===== config.mk =====
export PLATFORM = asap7
export DESIGN_NAME = sensor_debouncer
export DESIGN_NICKNAME = d
export VERILOG_FILES = /design/src/rtl/sensor_debouncer.sv
export SDC_FILE = /design/constraint.sdc
export NUM_CORES = 1
export LEC_CHECK = 0
export BUFFER_PORTS_ARGS = -buffer_cell BUFx3_ASAP7_75t_R
export CAP_MARGIN = 5
export CORE_ASPECT_RATIO = 0.75
export CORE_MARGIN = 3
export CORE_UTILIZATION = 30
export CORNER = TC
export CTS_CLUSTER_DIAMETER = 8
export CTS_CLUSTER_SIZE = 40
export DETAILED_ROUTE_END_ITERATION = 16
export HOLD_SLACK_MARGIN = 6.0
export SLEW_MARGIN = 20
export SYNTH_ARGS = -nofsm -noshare
export SYNTH_HDL_FRONTEND = slang
export SYNTH_SLANG_ARGS = --single-unit

===== constraint.sdc =====
# times in ps, capacitances in fF
create_clock -name clk -period 240 [get_ports clk]
set_input_delay 72 -clock clk [delete_from_list [all_inputs] [get_ports clk]]
set_output_delay 72 -clock clk [all_outputs]
set_load 1 [all_outputs]

===== src/rtl/sensor_debouncer.sv =====
// Dual-channel sensor debouncer: accepts a new level only after DEBOUNCE_CYCLES consecutive differing samples.
// Optional glitch counters enabled by defining SENSOR_DEBOUNCER_GLITCH_COUNT_EN.

module sensor_debouncer_ch #(
  parameter int unsigned DEBOUNCE_CYCLES = 4,
  parameter logic        RESET_LEVEL     = 1'b0
) (
  input  logic       clk,
  input  logic       reset,
  input  logic       din,
  output logic       dout,
  output logic       rise,
  output logic       fall,
  output logic [7:0] glitches
);
  localparam int unsigned CW = $clog2(DEBOUNCE_CYCLES + 1);
  localparam logic [CW-1:0] LAST = CW'(DEBOUNCE_CYCLES - 1);

  logic          stable, stable_next;
  logic [CW-1:0] cnt, cnt_next;
  logic          rise_q, rise_next;
  logic          fall_q, fall_next;

  // State register
  always_ff @(posedge clk or posedge reset) begin
    if (reset) begin
      stable <= RESET_LEVEL;
      cnt    <= '0;
      rise_q <= 1'b0;
      fall_q <= 1'b0;
    end else begin
      stable <= stable_next;
      cnt    <= cnt_next;
      rise_q <= rise_next;
      fall_q <= fall_next;
    end
  end

  // Next state: count differing samples, accept on the last one, drop back to 0 on any match
  always_comb begin
    stable_next = stable;
    cnt_next    = '0;
    rise_next   = 1'b0;
    fall_next   = 1'b0;
    if (din != stable) begin
      if (cnt == LAST) begin
        stable_next = din;
        rise_next   = din;
        fall_next   = ~din;
      end else begin
        cnt_next = cnt + CW'(1);
      end
    end
  end

  // Outputs
  always_comb begin
    dout = stable;
    rise = rise_q;
    fall = fall_q;
  end

`ifdef SENSOR_DEBOUNCER_GLITCH_COUNT_EN
  logic [7:0] gcnt, gcnt_next;

  // A matching sample while counting is a rejected transition; saturate at 255
  always_comb begin
    gcnt_next = gcnt;
    if ((din == stable) && (cnt != '0) && (gcnt != 8'hFF))
      gcnt_next = gcnt + 8'd1;
  end

  always_ff @(posedge clk or posedge reset) begin
    if (reset) gcnt <= 8'd0;
    else       gcnt <= gcnt_next;
  end

  assign glitches = gcnt;
`else
  assign glitches = 8'd0;
`endif

endmodule

module sensor_debouncer #(
  parameter int unsigned DEBOUNCE_CYCLES = 4,
  parameter logic        RESET_LEVEL     = 1'b0
) (
  input  logic       clk,
  input  logic       reset,
  input  logic       a_in,
  input  logic       b_in,
  output logic       a_out,
  output logic       b_out,
  output logic       a_rise,
  output logic       a_fall,
  output logic       b_rise,
  output logic       b_fall,
  output logic [7:0] a_glitches,
  output logic [7:0] b_glitches
);

  sensor_debouncer_ch #(
    .DEBOUNCE_CYCLES(DEBOUNCE_CYCLES),
    .RESET_LEVEL    (RESET_LEVEL)
  ) u_a (
    .clk     (clk),
    .reset   (reset),
    .din     (a_in),
    .dout    (a_out),
    .rise    (a_rise),
    .fall    (a_fall),
    .glitches(a_glitches)
  );

  sensor_debouncer_ch #(
    .DEBOUNCE_CYCLES(DEBOUNCE_CYCLES),
    .RESET_LEVEL    (RESET_LEVEL)
  ) u_b (
    .clk     (clk),
    .reset   (reset),
    .din     (b_in),
    .dout    (b_out),
    .rise    (b_rise),
    .fall    (b_fall),
    .glitches(b_glitches)
  );

endmodule


==> results of run 1 <==
==> sequential cells by signal, indices dropped and copies added (netlist names) <==
signal	flops
u_a.cnt	3
u_b.cnt	3
u_a.dout	1
u_a.fall	1
u_a.rise	1
u_b.dout	1
u_b.fall	1
u_b.rise	1
==> path summary, 6_finish.rpt <==
| kind | cells past startpoint | slack, ps | start | to |
|---|---|---|---|---|
| hold reg to reg | 1 | 77 | u_a.cnt[2] | u_a.rise |
| max in group asynchronous | 2 | 168 | reset | u_a.dout |
| setup reg to reg | 2 | 79 | u_a.cnt[0] | u_a.fall |
| hold / removal | 2 | 49 | reset | u_b.fall |
| setup / recovery | 2 | 14 | u_b.dout | b_out |
| min in group clk | 2 | 51 | b_in | u_b.rise |
==> cells by family after synthesis <==
group           count (synthesis)
xor+xnor                        4
compound gates                  4
simple gates                   14
buf+inv                        27
other cells                     2
flops                          12
==> critical path, delay by kind of cell (launching register included) <==
family / cells / cell delay [ps]
buffers and inverters: 2 / 36
flip-flops: 1 / 78
==> power by group <==
part           switching [mW]  leakage, nW  total [mW]  internal, mW
registers              0.0221         1.87      0.0882        0.0661
clock network          0.0173        0.205      0.0302        0.0129
logic                  0.0268         4.11      0.0707        0.0439
==> per-stage QoR <==
step           std cells    util  total power, mW  worst slack [ps]  hold slack [ps]
4_1_cts              117  0.4000           0.1900             12.88            49.70
3_3_place_gp         114  0.3918           0.1583             62.30            77.59
6_report             117  0.4000           0.1890             13.71            48.98
5_1_grt              117  0.4000           0.1970             7.709            49.32
3_5_place_dp         114  0.3918           0.1602             59.58            77.96
2_1_floorplan         89       -           0.1458             82.82            72.87
==> layer usage <==
| layer | share of wire | wire length [um] | up-vias |
|---|---|---|---|
| M2 | 0.30 | 54 | 242 |
| M3 | 0.40 | 72 | 49 |
| M1 | - | - | 193 |
| M7 | 0 | 0 | - |
| M4 | 0.25 | 45 | 10 |
| M6 | 0 | 0 | 0 |
| M5 | 0.050 | 9 | 0 |
==> placed cells by master (no fill, tap or decap), types with 3 or more instances in the layout <==
| cell type | synthesis | final |
|---|---|---|
| TIELOx1_ASAP7_75t_R | 1 | 16 |
| TIEHIx1_ASAP7_75t_R | 1 | 12 |
| BUFx2_ASAP7_75t_R | 16 | 3 |
| INVx2_ASAP7_75t_R | 6 | 6 |
| AND2x2_ASAP7_75t_R | 6 | 6 |
| BUFx3_ASAP7_75t_R | 0 | 9 |
| INVx1_ASAP7_75t_R | 5 | 5 |
| DFFASRHQNx1_ASAP7_75t_R | 12 | 12 |
==> area by class of cell <==
type / count / area (um2)
Fill cell: 142 / 16.10
Tap cell: 32 / 0.9331
Clock buffer: 3 / 0.2187
Sequential cell: 12 / 4.549
Tie cell: 28 / 1.225
Inverter: 11 / 0.5686
Multi-Input combinational cell: 22 / 2.449
Timing Repair Buffer: 9 / 0.7873
==> results.md, run 1 <==
| Parameter | This run | Unit |
|:---|:---|:---|
| Total negative slack for setup checks | 0 | ps |
| Overall routing resource usage | 0.01769 | - |
| Post-synth cell types | 15 | - |
| Die Ht | 10.70 | um |
| Max-slew violation count | 0 | - |
| Min-delay worst type | input port to async pin | - |
| Largest family of logic cells by synthesized area | buffers and inverters | - |
| Number of vias in the routed layout | 494 | - |
| Mean instance size in the synthesized netlist | 0.1400 | um2 |
| DP Wirelength | 159.5 | um |
| Synthesized-area fraction occupied by adder cells | 0 | - |
| Number of sinks driven by the clock tree | 12 | - |
| Final instance area | 10.73 | um2 |
| Count of mapped cells out of synthesis | 63 | - |
| Proportion of synthesized flip-flops having asynchronous set or reset | 1.000 | - |
| Routed length per placed instance | 1.547 | um |
| Commonest cells post-synth | BUFx2_ASAP7_75t_R, DFFASRHQNx1_ASAP7_75t_R, AND2x2_ASAP7_75t_R, INVx2_ASAP7_75t_R, INVx1_ASAP7_75t_R | - |
| Unrepaired setup endpoints after global routing | false | - |
| Share of the clock period used by the worst path | 0.9429 | - |
| Standard cell core area | 26.83 | um2 |
| Final period demand of the worst path | 226.3 | ps |
| Register bit total from synthesis | 12 | - |
| Effective utilization at floorplan | 0.3288 | - |
| Count of cells resized by post-cts repair | 0 | - |
| Setup-failing EPs final | 0 | - |
| Max frequency | 4419 | MHz |
| Fraction of the mapped netlist area in simple logic gates | 0.1554 | - |
| Element type at the critical path end | output pin | - |
| Max-slew headroom | 0.6970 | - |
| Hold Buf Count CTS | 0 | - |
| Compound-gate portion of the synthesized area | 0.04628 | - |
| Diodes inserted | 0 | - |
| Worst-skew pair later-pin latency | 40 | ps |
| Number of clock buffers inserted by TritonCTS | 3 | - |
| Number of hold violations in the final report | 0 | - |
| Routed Antenna Nets | 0 | - |
| Area of the die | 131.1 | um2 |
| Crit path max fanout | 4 | - |
| Detail-routed via count per cell | 4.222 | - |
| Maximum number of buffers from clock root to sink | 2 | - |
| Total number of H-tree levels | 1 | - |
| Area delta synth->final | 21.65 | % |
| Area of placed instances | 10.51 | um2 |
| Iteration-0 DRC Markers | 8 | - |
| Outcome | complete, no violations | - |
| Leakage | 6.184 | nW |
| Largest net degree at the start of global routing | 13 | - |
| Global routing's busiest layer | M2 | - |
| Nets@finish | 91 | - |
| Worst vdd ir | 2339 | uV |
| Total overflow reported by the global router | 0 | - |
| Overall routed net length | 181 | um |
| Share of layout cells above drive strength 1 | 0.3529 | - |
| Required time of the critical path | 168 | ps |
| Mapped cell area | 8.821 | um2 |
| Weighted congestion reported at the end of routability-driven placement | 0.4794 | - |
| Fraction of synthesized cell area taken by the top area cell type | 0.5157 | - |
| X dimension of the die | 12.26 | um |
| Fraction of synthesized cell area in xor and xnor cells | 0.07603 | - |
| Cell row count | 16 | - |
| GR Util M3 | 0.02775 | - |
| Power density cells | 17620 | mW/mm2 |
| Critical-path cell with the highest stage delay | DFFASRHQNx1_ASAP7_75t_R | - |
| Most frequently used cell type in the post-synthesis netlist | BUFx2_ASAP7_75t_R | - |
| Number of global-route vias before repair | 500 | - |
| Cell accounting for the most synthesized area | DFFASRHQNx1_ASAP7_75t_R | - |
| Ys flop type | DFFASRHQNx1_ASAP7_75t_R | - |
| Kind of start point of the critical path | flop | - |
| Top-Level Pins | 26 | - |
| Number of buffer cells added on primary ports | 9 | - |
| First-pass GRT wire length | 271 | um |
| Worst Tran Pin Value | 96.96 | ps |
| Number of search-and-repair iterations in the first detailed-routing pass | 2 | - |
| M2 capacity usage during global routing | 0.02891 | - |
| Ordered cell list for the critical path | INVx2 > BUFx3 | - |
| Max-capacitance violation count | 0 | - |
| Arrival time at the worst endpoint | 154 | ps |
| Biggest cell delay along the critical path | 78 | ps |
| Clock root cell | BUFx2_ASAP7_75t_R | - |
| Post-CTS setup buffer count | 0 | - |
| M4 layer usage reported by global route | 0.02308 | - |
| DRC viols | 0 | - |
| Class of the most critical setup path | flop to output pin | - |
| Clock slew at the register clock pins of the worst setup and hold paths | 21 | ps |
| Clk_skew | 2.767 | ps |
| TritonCTS clock tree | done | - |
| Proportion of synthesized chip area in sequential cells | 0.5157 | - |
| Leading post-synthesis cells by cell area | DFFASRHQNx1_ASAP7_75t_R, BUFx2_ASAP7_75t_R, AND2x2_ASAP7_75t_R, INVx2_ASAP7_75t_R, XNOR2x1_ASAP7_75t_R | - |
| Yosys synthesis warning count | 1 | - |
No activity file was read; power rests on OpenSTA's default activity.
==> inputs of run 2 (changes only) <==
--- a/config.mk
+++ b/config.mk
@@ -7,6 +7,8 @@
 export LEC_CHECK = 0
 export BUFFER_PORTS_ARGS = -buffer_cell BUFx3_ASAP7_75t_R
 export CAP_MARGIN = 5
+export CELL_PAD_IN_SITES_DETAIL_PLACEMENT = 2
+export CELL_PAD_IN_SITES_GLOBAL_PLACEMENT = 2
 export CORE_ASPECT_RATIO = 0.75
 export CORE_MARGIN = 3
 export CORE_UTILIZATION = 30
@@ -15,6 +17,7 @@
 export CTS_CLUSTER_SIZE = 40
 export DETAILED_ROUTE_END_ITERATION = 16
 export HOLD_SLACK_MARGIN = 6.0
+export PLACE_DENSITY_LB_ADDON = 0.1
 export SLEW_MARGIN = 20
 export SYNTH_ARGS = -nofsm -noshare
 export SYNTH_HDL_FRONTEND = slang
==> constraint.sdc (replaced) <==
# times in ps, capacitances in fF
create_clock -name clk -period 280 [get_ports clk]
set_input_delay 84 -clock clk [delete_from_list [all_inputs] [get_ports clk]]
set_output_delay 84 -clock clk [all_outputs]
set_load 1 [all_outputs]
==> results.md, run 2 (synthesized netlist as in run 1, its figures left out) <==
| Parameter | This run | Unit | vs previous |
|:---|:---|:---|:---|
| Diodes inserted | 0 | - | unchanged |
| Setup-failing EPs final | 0 | - | unchanged |
| Standard cell core area | 26.83 | um2 | unchanged |
| Total power draw | 0.1757 | mW | -7.0% |
| Total negative slack for setup checks | 0 | ps | unchanged |
| Clock slew at the register clock pins of the worst setup and hold paths | 23 | ps | +2 ps |
| Number of sinks driven by the clock tree | 12 | - | unchanged |
| Wire length on M3 | 64 | um | -11% |
| Max-capacitance violation count | 0 | - | unchanged |
| Overall routed net length | 195 | um | +7.7% |
| Clock root cell | BUFx2_ASAP7_75t_R | - |  |
| Unrepaired setup endpoints after global routing | false | - |  |
| Max frequency | 4153 | MHz |  |
| Clock power frac | 0.223 | - | +0.063 |
| Worst Tran Pin Value | 96.98 | ps | +0.01466 ps |
| Crit path max fanout | 4 | - | unchanged |
| First-pass GRT wire length | 289 | um | +6.6% |
| Share of the clock period used by the worst path | 0.8599 | - |  |
| X dimension of the die | 12.26 | um | unchanged |
| Number of hold violations in the final report | 0 | - | unchanged |
| Power density cells | 16110 | mW/mm2 | -8.5% |
| Largest net degree at the start of global routing | 13 | - | unchanged |
| Switching part of the total | 0.3340 | - | -0.01582 |
| Max-slew headroom | 0.6969 | - | about the same |
| Top Registers | u_a.cnt: 3 flops, u_b.cnt: 3 flops | - |  |
| Leakage | 6.423 | nW | +3.9% |
| Area delta synth->final | 23.63 | % |  |
| Area of the die | 131.1 | um2 | unchanged |
| DP Wirelength | 176.5 | um | +11% |
| Number of vias in the routed layout | 500 | - | +1.2% |
| Source of the worst register-to-register timing path | u_a.cnt[0] | - |  |
| Count of cells resized by post-cts repair | 0 | - | unchanged |
| Reg-to-reg critical path endpoint | u_a.fall | - |  |
| Number of buffer cells added on primary ports | 9 | - | unchanged |
| Detail-routed via count per cell | 4.237 | - | +0.36% |
| Routed length per placed instance | 1.653 | um | +6.8% |
| Switching Power | 0.05869 | mW | -11% |
| Die Ht | 10.70 | um | unchanged |
| Iteration-0 DRC Markers | 9 | - | +1 |
| Most frequent standard cell in the layout excluding fill and tap cells | TIELOx1_ASAP7_75t_R | - |  |
| Nets@finish | 91 | - | unchanged |
| Setup slack, reg-to-reg | 115 | ps | +37 ps |
| Max-slew violation count | 0 | - | unchanged |
| Total number of H-tree levels | 1 | - | unchanged |
| M2 layer wirelength in the final routing | 77 | um | +43% |
| Logic depth of the worst register-to-register path | 2 | - | unchanged |
| Share of layout cells above drive strength 1 | 0.3605 | - | +0.007524 |
| Final period demand of the worst path | 240.8 | ps |  |
| Effective utilization at floorplan | 0.3288 | - | unchanged |
| Required time of the critical path | 196 | ps | +28 ps |
| Hold Buf Count CTS | 0 | - | unchanged |
| Cell row count | 16 | - | unchanged |
| Portion of total power attributed to sequential cells | 0.430 | - | -0.036 |
| TritonCTS clock tree | done | - |  |
| Top-Level Pins | 26 | - | unchanged |
| Arrival time at the worst endpoint | 157 | ps | +2 ps |
| Number of global-route vias before repair | 501 | - | +0.20% |
| Total overflow reported by the global router | 0 | - | unchanged |
| DRC viols | 0 | - | unchanged |
| Most frequent cells in the layout | TIELOx1_ASAP7_75t_R, DFFASRHQNx1_ASAP7_75t_R, TIEHIx1_ASAP7_75t_R, BUFx3_ASAP7_75t_R | - |  |
| Worst-skew pair later-pin latency | 41 | ps | about the same |
| Kind of start point of the critical path | flop | - |  |
| Routed wire length on M4 | 41 | um | -8.9% |
| Worst vdd ir | 2805 | uV | +20% |
| Outcome | complete, no violations | - |  |
| Number of search-and-repair iterations in the first detailed-routing pass | 3 | - | +1 |
| Routed Antenna Nets | 0 | - | unchanged |
| Clk_skew | 3.524 | ps | +0.7568 ps |
| Element type at the critical path end | output pin | - |  |
| Class of the most critical setup path | flop to output pin | - |  |
| Post-CTS setup buffer count | 0 | - | unchanged |
| Number of clock buffers inserted by TritonCTS | 3 | - | unchanged |
| Weighted congestion reported at the end of routability-driven placement | 0.4738 | - | -1.2% |
| Maximum number of buffers from clock root to sink | 2 | - | unchanged |
| Overall routing resource usage | 0.01864 | - | +0.0009506 |
| Portion of total power attributed to combinational logic | 0.347 | - | -0.027 |
| Internal cell power | 0.1170 | mW | -4.8% |
| Min-delay worst type | input port to async pin | - |  |
==> run 2: changes by cell type in the layout (fill, tap and decap cells not counted) <==
cell / before / now
BUFx8_ASAP7_75t_R: 0 / 1
==> run 2: critical path, cell delays in order (launching register included) <==
cell and delay [ps]:
DFFASRHQNx1_ASAP7_75t_R 79, INVx2_ASAP7_75t_R 16, BUFx3_ASAP7_75t_R 20
==> run 2: how the worst max path moves through the flow <==
stage	end	start	slack [ps]	cells after the start
floorplan	a_out	u_a.dout	111	1
global placement	a_out	u_a.dout	89	2
detailed placement	a_out	u_a.dout	88	2
CTS	a_out	u_a.dout	38	2
global route	a_out	u_a.dout	32	2
finish	a_out	u_a.dout	39	2
==> run 2: power groups by stage <==
| stage | registers, mW | clock network (mW) | logic [mW] |
|---|---|---|---|
| CTS | 0.0757 | 0.0398 | 0.0616 |
| floorplan | 0.0745 | 0 | 0.0505 |
| detailed placement | 0.0770 | 0 | 0.0612 |
| global route | 0.0768 | 0.0417 | 0.0650 |
| global placement | 0.0767 | 0 | 0.0600 |
| finish | 0.0756 | 0.0392 | 0.0610 |
==> run 2: cell type report <==
class | instances | area, um2
Fill cell | 181 | 15.92
Sequential cell | 12 | 4.549
Multi-Input combinational cell | 22 | 2.449
Tie cell | 28 | 1.225
Tap cell | 32 | 0.9331
Timing Repair Buffer | 9 | 0.7873
Inverter | 11 | 0.5686
Clock buffer | 4 | 0.3937
==> run 2: through the flow <==
step	worst slack [ps]	hold slack [ps]	std cells	util	cell area, um2
floorplan	110.8	72.87	89	-	9.958
global placement	89.26	76.08	114	0.3918	10.51
detailed placement	87.98	76.10	114	0.3918	10.51
CTS	37.92	60.59	118	0.4065	10.91
global route	31.74	59.03	118	0.4065	10.91
finish	39.24	59.20	118	0.4065	10.91
==> run 2: layer usage <==
layer	share of wire	GRT usage
M4	0.21	0.02308
M7	0	0
M3	0.33	0.02234
M2	0.39	0.03777
M6	0	0
M5	0.062	0.01172
==> inputs of run 3 (changes only) <==
--- a/config.mk
+++ b/config.mk
@@ -21,4 +21,6 @@
 export SLEW_MARGIN = 20
 export SYNTH_ARGS = -nofsm -noshare
 export SYNTH_HDL_FRONTEND = slang
+export SYNTH_HIERARCHICAL = 1
+export SYNTH_MINIMUM_KEEP_SIZE = 0
 export SYNTH_SLANG_ARGS = --single-unit
==> results.md, run 3 <==
| Parameter | This run | Unit | vs previous |
|:---|:---|:---|:---|
| Overall routed net length | 195 | um | unchanged |
| Number of search-and-repair iterations in the first detailed-routing pass | 2 | - | -1 |
| Kind of start point of the critical path | flop | - |  |
| X dimension of the die | 12.29 | um | +0.21% |
| Max-capacitance violation count | 0 | - | unchanged |
| Overall routing resource usage | 0.01958 | - | +0.0009382 |
| DP Wirelength | 172.7 | um | -2.2% |
| Total number of H-tree levels | 1 | - | unchanged |
| Number of global-route vias before repair | 543 | - | +8.4% |
| Number of fill cells in the layout | 176 | - | -2.8% |
| Post-synth cell types | 15 | - | unchanged |
| M2 layer wirelength in the final routing | 76 | um | -1.3% |
| Mean instance size in the synthesized netlist | 0.1348 | um2 | -3.8% |
| Routed wire length on M4 | 40 | um | -2.4% |
| Wire length on M3 | 61 | um | -4.7% |
| Highest layer used for signal routing | M5 | - |  |
| Arrival time at the worst endpoint | 153 | ps | -3 ps |
| Required time of the critical path | 196 | ps | about the same |
| Detail-routed via count per cell | 4.237 | - | unchanged |
| Setup slack, reg-to-reg | 118 | ps | +3 ps |
| Register bit total from synthesis | 12 | - | unchanged |
| Diodes inserted | 0 | - | unchanged |
| Nets@finish | 92 | - | +1.1% |
| Count of cells resized by post-cts repair | 0 | - | unchanged |
| Commonest cells post-synth | BUFx2_ASAP7_75t_R, DFFASRHQNx1_ASAP7_75t_R, INVx1_ASAP7_75t_R | - |  |
| Clk_skew | 0.2312 | ps | -3.292 ps |
| DRC viols | 0 | - | unchanged |
| Number of clock buffers inserted by TritonCTS | 3 | - | unchanged |
| Power density cells | 15140 | mW/mm2 | -6.0% |
| Mapped cell area | 8.894 | um2 | +0.83% |
| Routed Antenna Nets | 0 | - | unchanged |
| Setup-failing EPs final | 0 | - | unchanged |
| Number of vias in the routed layout | 500 | - | unchanged |
| Number of hold violations in the final report | 0 | - | unchanged |
| Fraction of synthesized cell area taken by the top area cell type | 0.5115 | - | -0.004227 |
| Worst Tran Pin Value | 57.35 | ps | -39.63 ps |
| Final period demand of the worst path | 237.4 | ps | -3.375 ps |
| Outcome | complete, no violations | - |  |
| Total overflow reported by the global router | 0 | - | unchanged |
| Maximum number of buffers from clock root to sink | 2 | - | unchanged |
| Most frequent cells in the layout | TIELOx1_ASAP7_75t_R, DFFASRHQNx1_ASAP7_75t_R, TIEHIx1_ASAP7_75t_R, BUFx3_ASAP7_75t_R, INVx1_ASAP7_75t_R | - |  |
| Clock root cell | BUFx2_ASAP7_75t_R | - |  |
| Class of the most critical setup path | flop to output pin | - |  |
| Pre-CTS setup slack | 87.81 | ps | -0.1696 ps |
| Max-slew violation count | 0 | - | unchanged |
| Sequential cell area | 4.549 | um2 | unchanged |
| Max-slew headroom | 0.8208 | - | +0.1239 |
| Worst-skew pair later-pin latency | 39 | ps | -2 ps |
| Leading post-synthesis cells by cell area | DFFASRHQNx1_ASAP7_75t_R, BUFx2_ASAP7_75t_R, AND2x2_ASAP7_75t_R, INVx1_ASAP7_75t_R, XNOR2x1_ASAP7_75t_R | - |  |
| Share of layout cells above drive strength 1 | 0.3023 | - | -0.05814 |
| Share of the clock period used by the worst path | 0.8478 | - | -0.01206 |
| Post-CTS setup buffer count | 0 | - | unchanged |
| Proportion of synthesized flip-flops having asynchronous set or reset | 1.000 | - | unchanged |
| Area of the die | 131.7 | um2 | +0.39% |
| Largest net degree at the start of global routing | 7 | - | -6 |
| Count of mapped cells out of synthesis | 66 | - | +4.8% |
| Cell accounting for the most synthesized area | DFFASRHQNx1_ASAP7_75t_R | - |  |
| Proportion of synthesized chip area in sequential cells | 0.5115 | - | -0.004227 |
| Weighted congestion reported at the end of routability-driven placement | 0.4729 | - | -0.19% |
| Yosys synthesis warning count | 34 | - | +33 |
| Source of the worst register-to-register timing path | u_a/cnt[0] | - |  |
| Leakage | 6.009 | nW | -6.5% |
| Number of buffer cells added on primary ports | 9 | - | unchanged |
| Number of sinks driven by the clock tree | 12 | - | unchanged |
| Routed length per placed instance | 1.653 | um | unchanged |
| Reg-to-reg critical path endpoint | u_a/fall | - |  |
| Clock slew at the register clock pins of the worst setup and hold paths | 21 | ps | -2 ps |
| Worst vdd ir | 2711 | uV | -3.4% |
| Top-Level Pins | 26 | - | unchanged |
| Unrepaired setup endpoints after global routing | false | - |  |
| TritonCTS clock tree | done | - |  |
| Cell row count | 16 | - | unchanged |
| Area delta synth->final | 20.49 | % |  |
| Logic depth of the worst register-to-register path | 2 | - | unchanged |
| Final worst slack | 42.61 | ps | +3.375 ps |
| Ys flop type | DFFASRHQNx1_ASAP7_75t_R | - |  |
| First-pass GRT wire length | 308 | um | +6.6% |
| Element type at the critical path end | output pin | - |  |
| Total power draw | 0.1623 | mW | -7.7% |
| Standard cell core area | 26.83 | um2 | unchanged |
| Top Registers | u_a/cnt: 3 flops, u_b/cnt: 3 flops | - |  |
| Min-delay worst type | input port to async pin | - |  |
| Max frequency | 4213 | MHz | +1.4% |
| Most frequent standard cell in the layout excluding fill and tap cells | TIELOx1_ASAP7_75t_R | - |  |
| Iteration-0 DRC Markers | 5 | - | -4 |
| Most frequently used cell type in the post-synthesis netlist | BUFx2_ASAP7_75t_R | - |  |
| Crit path max fanout | 4 | - | unchanged |
| Die Ht | 10.72 | um | +0.18% |
| Total negative slack for setup checks | 0 | ps | unchanged |
| Effective utilization at floorplan | 0.3315 | - | +0.002721 |
| Hold Buf Count CTS | 0 | - | unchanged |
| Area taken by multi-input logic gates | 2.420 | um2 | -1.2% |
[run 3: changes by cell type after synthesis, sizes merged]
cell / before / now
INV: 11 / 12
TIEHI: 1 / 2
TIELO: 1 / 2
[run 3: cell type report]
type	count	area share
tap	32	0.08707
multi-input combinational	22	0.2259
clock buffer	3	0.02041
timing repair buffer	9	0.07347
sequential	12	0.4245
tie	28	0.1143
inverter	12	0.05442
[run 3: critical path, stage by stage, from the launching register on]
cell and delay, ps:
DFFASRHQNx1_ASAP7_75t_R 78, INVx2_ASAP7_75t_R 16, BUFx3_ASAP7_75t_R 19
[run 3: per-layer routing]
metal / vias to the layer above / global-route usage
M1: 194 / -
M2: 260 / 0.03756
M3: 38 / 0.02704
M4: 8 / 0.01944
M5: 0 / 0.01512
M6: 0 / 0
M7: - / 0
[run 3: kinds of logic (layout without fill, tap and decap cells)]
kind of cell,Yosys count,count (layout),share of synthesized area
other,4,28,0.01967
AND/OR/NAND/NOR,14,14,0.1508
XOR/XNOR,4,4,0.07541
flip-flops,12,12,0.5115
buffers and inverters,28,24,0.1967
AO/OA/AOI/OAI,4,4,0.04590
[run 3: metrics by stage]
stage               cell area [um2]  hold WS (ps)  instances  utilization
floorplan                     9.944         64.85         90            -
global placement              10.50         68.31        115       0.3913
detailed placement            10.50         67.81        115       0.3913
CTS                           10.72         47.77        118       0.3995
global route                  10.72         48.28        118       0.3995
finish                        10.72         47.24        118       0.3995
[run 3: worst max-delay path by stage]
stage | from | slack (ps) | endpoint
3_5_place_dp | u_a/dout | 88 | a_out
6_report | u_a/dout | 43 | a_out
3_3_place_gp | u_b/dout | 89 | b_out
5_1_grt | u_a/dout | 35 | a_out
2_1_floorplan | u_a/dout | 111 | a_out
4_1_cts | u_a/dout | 40 | a_out
[run 3: report_power, final]
part / total, mW / leakage (nW) / switching [mW] / internal, mW
sequential: 0.0756 / 1.87 / 0.0190 / 0.0566
combinational: 0.0602 / 3.93 / 0.0225 / 0.0376
clock: 0.0265 / 0.205 / 0.0154 / 0.0111
total: 0.162 / 6.01 / 0.0569 / 0.105
